### config.mk
export PLATFORM = ihp-sg13g2
export DESIGN_NAME = fp16_div_seq
export DESIGN_NICKNAME = d
export VERILOG_FILES = /design/src/rtl/fp16_div_seq.sv
export SDC_FILE = /design/constraint.sdc
export NUM_CORES = 1
export LEC_CHECK = 0
export BUFFER_PORTS_ARGS = -buffer_cell sg13g2_buf_2
export CAP_MARGIN = 20
export CORE_ASPECT_RATIO = 1.25
export CORE_MARGIN = 25
export CORE_UTILIZATION = 35
export CTS_CLUSTER_SIZE = 4
export DETAILED_ROUTE_END_ITERATION = 8
export RECOVER_POWER = 25
export SYNTH_ARGS = -nofsm -noshare
export SYNTH_HDL_FRONTEND = slang
export SYNTH_SLANG_ARGS = --single-unit
### constraint.sdc
create_clock -name clk -period 3.7 [get_ports clk]
set_input_delay 0 -clock clk [delete_from_list [all_inputs] [get_ports clk]]
set_output_delay 0 -clock clk [all_outputs]
set_load 0.05 [all_outputs]
### src/rtl/fp16_div_seq.sv
// fp16_div_seq -- sequential IEEE half-precision divider.
// Restoring mantissa division yields one quotient bit per cycle over 13 DIV cycles.
// One NORM cycle follows, then done pulses in the cycle after NORM.
// Subnormals are not supported: any operand with bits [14:0] == 0 is zero, and
// every other operand is treated as normal with a hidden 1.
// Exponent 31 gets no special handling.
// Build option: define FP_DIV_ROUND_EN for round-to-nearest-even.
// Without FP_DIV_ROUND_EN the result is truncated and no incrementer is built.
// Latency is the same in both builds.

module fp16_div_seq (
    input  logic        clk,
    input  logic        rst,
    input  logic        start,
    input  logic [15:0] a,
    input  logic [15:0] b,
    output logic        busy,
    output logic        done,
    output logic [15:0] y,
    output logic        dbz
);

    typedef enum logic [1:0] {
        S_IDLE,
        S_DIV,
        S_NORM
    } state_t;

    // Counter value on the 13th (last) DIV cycle.
    localparam logic [3:0] DIV_LAST = 4'd12;

    state_t             state_q;
    logic [3:0]         cnt_q;
    logic [11:0]        rem_q;       // partial remainder, always < 2*divisor
    logic [11:0]        rem_d;
    logic [12:0]        quo_q;       // quotient, q[12] has weight 2^0
    logic [12:0]        quo_d;
    logic [10:0]        dvs_q;       // divisor mantissa with hidden 1
    logic signed [6:0]  ediff_q;     // ea - eb
    logic               sign_q;
    logic               za_q;
    logic               zb_q;
    logic               busy_q;
    logic               done_q;
    logic               dbz_q;
    logic               dbz_d;
    logic [15:0]        y_q;
    logic [15:0]        y_d;

    logic               q_bit;
    logic [10:0]        r_sub;
    logic [9:0]         man;
    logic signed [6:0]  e;

`ifdef FP_DIV_ROUND_EN
    logic               guard;
    logic               sticky;
    logic [10:0]        man_inc;
`else
    // Guard/sticky-only bit, unused when truncating.
    logic               unused_trunc_bit;
    assign unused_trunc_bit = quo_q[0];
`endif

    // One restoring-division step: compare, conditionally subtract, shift left.
    always_comb begin
        q_bit = (rem_q >= {1'b0, dvs_q});
        // When q_bit is clear the remainder is already below the divisor, so bit 11 is zero.
        r_sub = q_bit ? 11'(rem_q - {1'b0, dvs_q}) : rem_q[10:0];
        rem_d = {r_sub, 1'b0};
        quo_d = {quo_q[11:0], q_bit};
    end

    // Normalise, optionally round, then apply range and special-case selection.
    always_comb begin
        // NOTE: every variable gets a default first so no path leaves it unassigned (no latch).
        y_d   = 16'h0000;
        dbz_d = 1'b0;
        if (quo_q[12]) begin
            man = quo_q[11:2];
            e   = ediff_q + 7'sd15;
        end else begin
            man = quo_q[10:1];
            e   = ediff_q + 7'sd14;
        end
`ifdef FP_DIV_ROUND_EN
        guard   = quo_q[12] ? quo_q[1] : quo_q[0];
        sticky  = (quo_q[12] & quo_q[0]) | (rem_q != 12'd0);
        man_inc = {1'b0, man} + {10'd0, guard & (sticky | man[0])};
        if (man_inc[10]) begin
            man = 10'd0;
            e   = e + 7'sd1;
        end else begin
            man = man_inc[9:0];
        end
`endif
        if (za_q && zb_q) begin
            y_d   = 16'h7E00;
            dbz_d = 1'b1;
        end else if (zb_q) begin
            y_d   = {sign_q, 5'b11111, 10'd0};
            dbz_d = 1'b1;
        end else if (za_q) begin
            y_d   = {sign_q, 15'd0};
        end else if (e >= 7'sd31) begin
            y_d   = {sign_q, 5'b11111, 10'd0};
        end else if (e <= 7'sd0) begin
            y_d   = {sign_q, 15'd0};
        end else begin
            y_d   = {sign_q, e[4:0], man};
        end
    end

    // Control FSM with datapath registers and registered outputs.
    always_ff @(posedge clk or posedge rst) begin
        if (rst) begin
            state_q <= S_IDLE;
            cnt_q   <= 4'd0;
            rem_q   <= 12'd0;
            quo_q   <= 13'd0;
            dvs_q   <= 11'd0;
            ediff_q <= 7'sd0;
            sign_q  <= 1'b0;
            za_q    <= 1'b0;
            zb_q    <= 1'b0;
            busy_q  <= 1'b0;
            done_q  <= 1'b0;
            dbz_q   <= 1'b0;
            y_q     <= 16'h0000;
        end else begin
            // NOTE: non-blocking assignments: every register samples pre-edge values.
            case (state_q)
                S_IDLE: begin
                    done_q <= 1'b0;
                    if (start) begin
                        rem_q   <= {1'b0, 1'b1, a[9:0]};
                        dvs_q   <= {1'b1, b[9:0]};
                        quo_q   <= 13'd0;
                        ediff_q <= $signed({2'b00, a[14:10]}) - $signed({2'b00, b[14:10]});
                        sign_q  <= a[15] ^ b[15];
                        za_q    <= (a[14:0] == 15'd0);
                        zb_q    <= (b[14:0] == 15'd0);
                        cnt_q   <= 4'd0;
                        busy_q  <= 1'b1;
                        state_q <= S_DIV;
                    end
                end
                S_DIV: begin
                    rem_q <= rem_d;
                    quo_q <= quo_d;
                    cnt_q <= cnt_q + 4'd1;
                    if (cnt_q == DIV_LAST) begin
                        state_q <= S_NORM;
                    end
                end
                S_NORM: begin
                    y_q     <= y_d;
                    dbz_q   <= dbz_d;
                    done_q  <= 1'b1;
                    busy_q  <= 1'b0;
                    state_q <= S_IDLE;
                end
                default: begin
                    state_q <= S_IDLE;
                end
            endcase
        end
    end

    assign busy = busy_q;
    assign done = done_q;
    assign y    = y_q;
    assign dbz  = dbz_q;

endmodule
==> impl_summary.log, run 1 <==
INFO  metric drt_drc_violations_left = 0
INFO  metric grt_start_max_net_pins = 17
INFO  metric track_usage = 5.66%
INFO  metric seq_area = 0.00343 mm²
INFO  metric netlist_instances = 494
INFO  metric timing.critical_path.slowest_cell_delay = 0.62 ns
INFO  metric filler_cell_count = 1228
INFO  metric worstPathCellList = nor3_1 -> buf_1 -> nand4_1 -> dlygate4sd3_1 -> o21ai_1
INFO  metric synth_seq_area_share = 46.3%
INFO  metric cts_resized = 0
INFO  metric cts-root-buf = buf_8
INFO  metric n_antenna_cell = 0
INFO  metric dominantRegCellSynth = dfrbpq_1
INFO  metric cts.sink_count = 70
INFO  metric leakagePower = 776 nW
INFO  metric postCtsSetupRepairBufs = 0
INFO  metric worst_slack = 1.83 ns
INFO  metric run_status = finished with violations
INFO  metric post-synth-top-count-cell = dfrbpq_1
INFO  metric layout_worst_path_cycle_share = 50.5%
INFO  metric layout.nets = between 600 and 700
INFO  metric critPathCaptureType = register
INFO  metric avgViaCountPerCell = 6.44
INFO  metric multi_input_gate_area_in_the_final_layout = 0.00351 mm²
INFO  metric number_of_input_and_output_port_buffers_inserted = 53
INFO  metric iteration_0_drc_count_of_the_detailed_router = 227
INFO  metric h-tree-depth = 4
INFO  metric power_density = 426 mW/mm²
INFO  metric wl_per_cell = 26.2 µm
INFO  metric clk_path_buf_depth = 2
INFO  metric synthToLayoutAreaGrowth = 23.4%
INFO  metric cts_made_buffers = 17
INFO  metric tritoncts = done
INFO  metric timing.final.crit_period = ~1.9 ns
INFO  metric netlist_area = 0.00741 mm²
INFO  metric detailed_place_hpwl = 12000 µm
INFO  metric synthDominantCellAreaShare = between 40% and 50%
INFO  metric max_vdd_drop = 3.87 mV
INFO  metric clk_latency = ~0.29 ns
INFO  metric critPathRequiredTime = approximately 3.9 ns
INFO  metric ranking_of_synthesized_cells_by_instance_count = dfrbpq_1 (70), nand2_1 (50), o21ai_1 (44)
INFO  metric drive_above_1_share = 11.9%
INFO  metric final.setup_skew = 0.00358 ns
INFO  metric failed_checks = max-fanout violations
INFO  metric yosys.area.top_type = dfrbpq_1
INFO  metric die_width = ~180 µm
INFO  metric design.core.area = 0.0206 mm²
INFO  metric rsz0062_at_grt = false
INFO  metric critical_path.n_buffers_inverters = 2
INFO  metric worst_min_delay_path_category = in2reg
INFO  metric dr.pass1.iters = 4
INFO  metric yosys-top-cells-area = dfrbpq_1 (46%), o21ai_1 (5.4%), nand2_1 (4.9%)
INFO  metric syn_avg_cell_area = 15.0 µm²
INFO  metric gp_congestion = 0.485
INFO  metric slew_viol_final = 0
INFO  metric floorplan.initialDensity = 36.0%
INFO  metric yosys.cell_types.count = 29
INFO  metric global_route_wire_length_before_repair = 25200 µm
INFO  metric slew_headroom = 70.8%
INFO  metric hold_viol_final = 0
INFO  metric clk_transition_reported_paths = approximately 0.03 ns
INFO  metric route.vias.total = 3905
INFO  metric crit_family = simple AND/OR/NAND/NOR gates
INFO  metric cap_violations = 0
INFO  metric worst_ep_arrival_time = around 2 ns
INFO  metric crit_type = reg2reg
INFO  metric floorplan.die.height = approximately 210 µm
INFO  metric pre_cts_slack = 1.88 ns
INFO  metric synthesis.nets = approximately 530
INFO  metric num_tap_cells = 0
INFO  metric worstPathMaxFanout = 8
INFO  metric tightestPinTransition = 0.732 ns
INFO  metric drt-total-wl = 15900 µm
INFO  metric pin_count = between 50 and 60
INFO  metric number_of_max_fanout_violations_in_the_final_report = 1
INFO  metric routed.top_layer = Metal4
INFO  metric antenna_found_initial = 0
INFO  metric yosys_register_bits = 70
INFO  metric ys_warn_count = 1
INFO  metric metal4RoutedLength = 663 µm
INFO  metric metal3RoutedLength = 6640 µm
INFO  metric grt_overflow = 0
INFO  metric first_global_vias = just under 4000
INFO  metric setup_viol = 0
INFO  metric max_freq = roughly 540 MHz
INFO  metric routedLengthmetal2 = ~8600 µm
INFO  metric critical-path-slowest-cell = nor3_1
INFO  metric cp-start-kind = register
INFO  metric setup-tns-final = 0 ns
INFO  metric die-area = 0.0383 mm²
INFO  metric num_rows = 42
INFO  metric drt.antenna.violating_nets = 0
==> registers in the layout, summed over array words and instances, names as in the netlist, 2 cells and up <==
register / flops
state_q: 2
rem_q: 12
dvs_q: 11
cnt_q: 4
quo_q: 13
ediff_q: 6
y: 16
==> worst paths after layout <==
path / start / end / slack [ns] / depth (start not counted)
worst min register to register: y[13]$_DFFE_PP0P_ / y[13]$_DFFE_PP0P_ / 0.28 / 2
min in group asynchronous: rst / y[15]$_DFFE_PP0P_ / 0.03 / 2
worst max-delay path: state_q[0]$_DFFE_PP0P_ / za_q$_DFFE_PP0P_ / 1.83 / 5
worst max register to register: state_q[0]$_DFFE_PP0P_ / za_q$_DFFE_PP0P_ / 1.83 / 5
worst min-delay path: b[13] / ediff_q[3]$_DFFE_PP0P_ / 0.02 / 4
max in group asynchronous: rst / dvs_q[3]$_DFFE_PP0P_ / 2.64 / 6
==> per-layer routing <==
metal | GRT usage [%] | vias to the layer above
Metal1 | - | 1994
Metal2 | 15.1 | 1785
Metal3 | 8.35 | 126
Metal4 | 0 | 0
Metal5 | 0 | -
==> cell families after synthesis <==
| kind of cell | after synthesis | synth area share, % |
|---|---|---|
| and+or+nand+nor | 194 | 23.5 |
| AOI/OAI and AO/OA | 129 | 18.0 |
| xor gates and xnor gates | 15 | 2.94 |
| muxes | 12 | 2.94 |
| DFF | 70 | 46.3 |
| buffers and inverters | 74 | 6.32 |
==> area by class of cell <==
cell class,count,share of cell area (%)
multi-input combinational,350,38.4
inverter,42,2.50
timing repair buffer,117,12.8
sequential,70,37.5
clock buffer,17,8.19
clock inverter,10,0.595
==> through the flow <==
stage | area (µm²) | hold WS [ns] | instances | utilization (%) | power [mW]
after detailed placement | 7930 | 0.199 | 554 | 38.6 | 2.94
final | 9140 | 0.0243 | 606 | 44.4 | 3.90
after floorplan | 7410 | 0.0956 | 494 | - | 2.63
after global routing | 9140 | 0.0247 | 606 | 44.4 | 4.12
after CTS | 9140 | 0.00243 | 606 | 44.4 | 3.90
after global placement | 7930 | 0.200 | 554 | 38.6 | 2.90
==> power by group <==
group	internal, mW	switching, mW	total (mW)
clock	0.654	0.273	0.927
combinational	0.574	0.744	1.32
sequential	1.46	0.194	1.65
==> worst register-to-register path, delay by kind of cell (launching register included) <==
kind	cells	stage delay (ns)
AND/OR/NAND/NOR	2	0.73
buffers and inverters	2	0.69
flip-flops	1	0.26
AO/OA/AOI/OAI	1	0.05
==> cell usage in the layout (no fill, tap or decap) <==
cell           instances
and4_1                 2
nor4_1                11
dlygate4sd3_1         25
nand4_1                6
buf_16                16
a22oi_1               21
buf_8                  1
buf_1                 39
buf_2                 53
a21oi_2                1
or3_1                  1
nand2b_1              19
dfrbpq_1              70
nand3b_1               4
nor2b_1               20
and2_1                 6
xnor2_1               10
nor2_1                14
nor3_1                33
inv_1                 52
nand3_1               16
a221oi_1              10
a21oi_1               34
nor2b_2                1
a21o_1                19
and3_1                 4
mux2_1                12
xor2_1                 5
nand2_1               50
or4_1                  3
or2_1                  4
o21ai_1               44
==> what timing repair did <==
item / 4_1_cts / 5_1_grt
hold buffers: 25 / 0
hold endpoints to repair: 20 / 0
endpoints found under the setup margin: 0 / 0
(Power assumes the default switching activity.)
==> run 2: changes to the inputs <==
- ABC_AREA: not set -> 1
- clock period: 3.7 -> 1.5 ns (I/O delays scaled with it)
==> impl_summary.log, run 2 <==
INFO  metric yosys.area.top_type = dfrbpq_1
INFO  metric rsz0062_at_grt = true
INFO  metric layout_worst_path_cycle_share = 110%
INFO  metric hold_viol_final = 0
INFO  metric fin_util = between 40% and 50%
INFO  metric worstPathMaxFanout = 7
INFO  metric max_vdd_drop = 29.3 mV
INFO  metric critPathCaptureType = register
INFO  metric crit_family = simple AND/OR/NAND/NOR gates
INFO  metric final_area = 0.00917 mm²
INFO  metric syn_avg_cell_area = 14.4 µm²
INFO  metric worstSetupPathDepth = 16
INFO  metric drt.antenna.violating_nets = 0
INFO  metric setup-tns-final = -1.51 ns
INFO  metric iteration_0_drc_count_of_the_detailed_router = between 150 and 200
INFO  metric clk_path_buf_depth = 2
INFO  metric gp_congestion = 0.528
INFO  metric power_density = 1060 mW/mm²
INFO  metric track_usage = 5.42%
INFO  metric setup.worst_path.start = rem_q[2]$_DFFE_PP0P_
INFO  metric tritoncts = done
INFO  metric yosys.cell_types.count = 29
INFO  metric cts_made_buffers = 17
INFO  metric critPathRequiredTime = 1.67 ns
INFO  metric pre_cts_slack = -0.129 ns
INFO  metric most-common-layout-cells = nand2_1 (86), inv_1 (76), buf_1 (74), dfrbpq_1 (68), buf_2 (56)
INFO  metric tightestPinTransition = 0.279 ns
INFO  metric post-synth-top-count-cell = nand2_1
INFO  metric worst_min_delay_path_category = in2reg
INFO  metric detailed_place_hpwl = 10800 µm
INFO  metric synthDominantCellAreaShare = between 40% and 50%
INFO  metric netlist_instances = 478
INFO  metric critPathMostFrequentCell = nand2_2
INFO  metric n_antenna_cell = 0
INFO  metric layout.nets = just under 700
INFO  metric final_common_cell = nand2_1
INFO  metric design.core.area = 0.0193 mm²
INFO  metric setup_viol = 12
INFO  metric clk_transition_reported_paths = 0.03 ns
INFO  metric dpl_cell_area = 0.00773 mm²
INFO  metric num_rows = 41
INFO  metric grt_start_max_net_pins = 17
INFO  metric first_global_vias = 3655
INFO  metric timing.final.crit_period = 1.65 ns
INFO  metric yosys_register_bits = 70
INFO  metric leakagePower = 697 nW
INFO  metric timing.critical_path.slowest_cell_delay = ~0.19 ns
INFO  metric critical-path-slowest-cell = dfrbpq_2
INFO  metric die-area = 0.0363 mm²
INFO  metric reg2reg_depth = 16
INFO  metric regToRegStartpoint = rem_q[2]$_DFFE_PP0P_
INFO  metric dominantRegCellSynth = dfrbpq_1
INFO  metric cts.sink_count = 70
INFO  metric final.setup_skew = roughly 0.015 ns
INFO  metric synthesis.nets = 513
INFO  metric grt_overflow = 0
INFO  metric worstPathCellList = xnor2_1 -> nor2b_2 -> nor2b_2 -> nand2_2 -> nand3_1 -> nand2_2 -> nand3_1 -> nand2_2 -> nand3_1 -> nand2_2 -> nand3_1 -> nand2_2 -> buf_8 -> a21oi_2 -> o21ai_1 -> a21oi_1
INFO  metric drt_drc_violations_left = 0
INFO  metric slew_headroom = approximately nine tenths
INFO  metric number_of_max_fanout_violations_in_the_final_report = 1
INFO  metric critical_path.n_buffers_inverters = 1
INFO  metric clk_latency = 0.30 ns
INFO  metric filler_cell_count = 1157
INFO  metric h-tree-depth = 4
INFO  metric failed_checks = max-fanout violations, negative setup slack
INFO  metric ys_warn_count = 1
INFO  metric pin_count = 54
INFO  metric crit_type = reg2reg
INFO  metric cp-start-kind = register
INFO  metric floorplan.die.height = 207 µm
INFO  metric cap_violations = 0
INFO  metric synth_seq_area_share = slightly below 50%
INFO  metric synthToLayoutAreaGrowth = 32.9%
INFO  metric dr.pass1.iters = 4
INFO  metric route.vias.total = roughly 3600
INFO  metric largest_register_ff_count = 16
INFO  metric worst_slack = -0.150 ns
INFO  metric drive_above_1_share = 16.2%
INFO  metric netlist_area = 0.00690 mm²
INFO  metric seq_area = 0.00343 mm²
INFO  metric avgViaCountPerCell = 5.57
INFO  metric yosys-top-cells-area = dfrbpq_1 (50%), nand2_1 (9.3%), o21ai_1 (7.0%)
INFO  metric run_status = finished with violations
INFO  metric die_width = 176 µm
INFO  metric max_freq = 606 MHz
INFO  metric worst_ep_arrival_time = 1.82 ns
INFO  metric ranking_of_synthesized_cells_by_instance_count = nand2_1 (88), dfrbpq_1 (70), inv_1 (68)
INFO  metric multi_input_gate_area_in_the_final_layout = slightly below 0.003 mm²
INFO  metric num_tap_cells = 0
INFO  metric global_route_wire_length_before_repair = 22400 µm
INFO  metric floorplan.initialDensity = a little over a third
INFO  metric wl_per_cell = between 20 and 25 µm
INFO  metric antenna_found_initial = 0
INFO  metric slew_viol_final = 0
INFO  metric number_of_input_and_output_port_buffers_inserted = 53
INFO  metric cts-root-buf = buf_8
INFO  metric drt-total-wl = 14400 µm
INFO  metric setup.reg_to_reg.worst_slack = -0.15 ns
INFO  metric regToRegEndpoint = rem_q[3]$_DFFE_PP0P_
INFO  metric timing.critical_path.to = rem_q[3]$_DFFE_PP0P_
==> run 2: cell count changes after synthesis, sizes merged, moves of 8 or more <==
cell | previous run | this run
a22oi | 21 | 9
nand2b | 19 | 11
a21o | 19 | 3
nand2 | 50 | 96
nor2 | 14 | 30
mux2 | 12 | 2
a21oi | 35 | 49
a221oi | 10 | 1
inv | 42 | 69
nor3 | 33 | 3
buf | 32 | 19
nor2b | 21 | 5
o21ai | 44 | 53
==> run 2: layer usage <==
metal	wire [µm]	vias to the layer above	global-route usage, %	share of wire, %
Metal1	-	1933	-	-
Metal2	7710	1595	13.5	54
Metal3	6190	75	8.51	43
Metal4	496	0	0.273	3.4
Metal5	0	-	0	0
==> run 2: worst min-delay path by stage <==
stage	start	to	slack (ns)	depth (start not counted)
floorplan	b[3]	dvs_q[3]$_DFFE_PP0P_	0.1	2
global placement	b[5]	dvs_q[5]$_DFFE_PP0P_	0.18	3
detailed placement	b[6]	dvs_q[6]$_DFFE_PP0P_	0.18	3
CTS	a[13]	ediff_q[4]$_DFFE_PP0P_	0.008	4
global route	a[11]	ediff_q[1]$_DFFE_PP0P_	0.009	4
finish	a[11]	za_q$_DFFE_PP0P_	0.01	4
==> run 2: through the flow <==
stage          power (mW)  instances  hold WS [ns]
2_1_floorplan        6.05        478        0.0994
3_3_place_gp         6.95        576         0.177
3_5_place_dp         7.01        576         0.180
4_1_cts              9.49        639       0.00839
5_1_grt              10.2        647       0.00943
6_report             9.69        647        0.0116
==> run 2: area by class of cell <==
class                           instances  share of cell area, %
Sequential cell                        70                   37.4
Clock inverter                         10                  0.594
Timing Repair Buffer                  161                   17.2
Inverter                               69                   4.19
Multi-Input combinational cell        320                   32.4
Clock buffer                           17                   8.17
==> run 2: power by group <==
part	total, mW	switching, mW	internal [mW]
clock network	2.27	0.656	1.61
registers	3.77	0.286	3.49
logic	3.65	2.11	1.54
total	9.69	3.05	6.64
==> run 2: cell families after synthesis <==
group / after synthesis / synth area share, %
AND/OR/NAND/NOR: 181 / 21.4
AO/OA/AOI/OAI: 115 / 15.7
buffers and inverters: 88 / 8.05
flip-flops: 70 / 49.7
XOR/XNOR: 22 / 4.63
multiplexers: 2 / 0.526
==> run 2: what timing repair did <==
item / CTS / global route
pin swaps: 3 / 9
setup buffers: 9 / 8
hold buffers: 28 / 0
endpoints found under the setup margin: 12 / 20
endpoints found under the hold margin: 25 / 0
gates resized for setup: 4 / 15
==> run 2: worst register-to-register path: cells and delay by family (launching register included) <==
| family | cells | stage delay [ns] |
|---|---|---|
| buffers and inverters | 1 | 0.11 |
| XOR/XNOR | 1 | 0.11 |
| flip-flops | 1 | 0.19 |
| AO/OA/AOI/OAI | 3 | 0.23 |
| AND/OR/NAND/NOR | 11 | 0.90 |
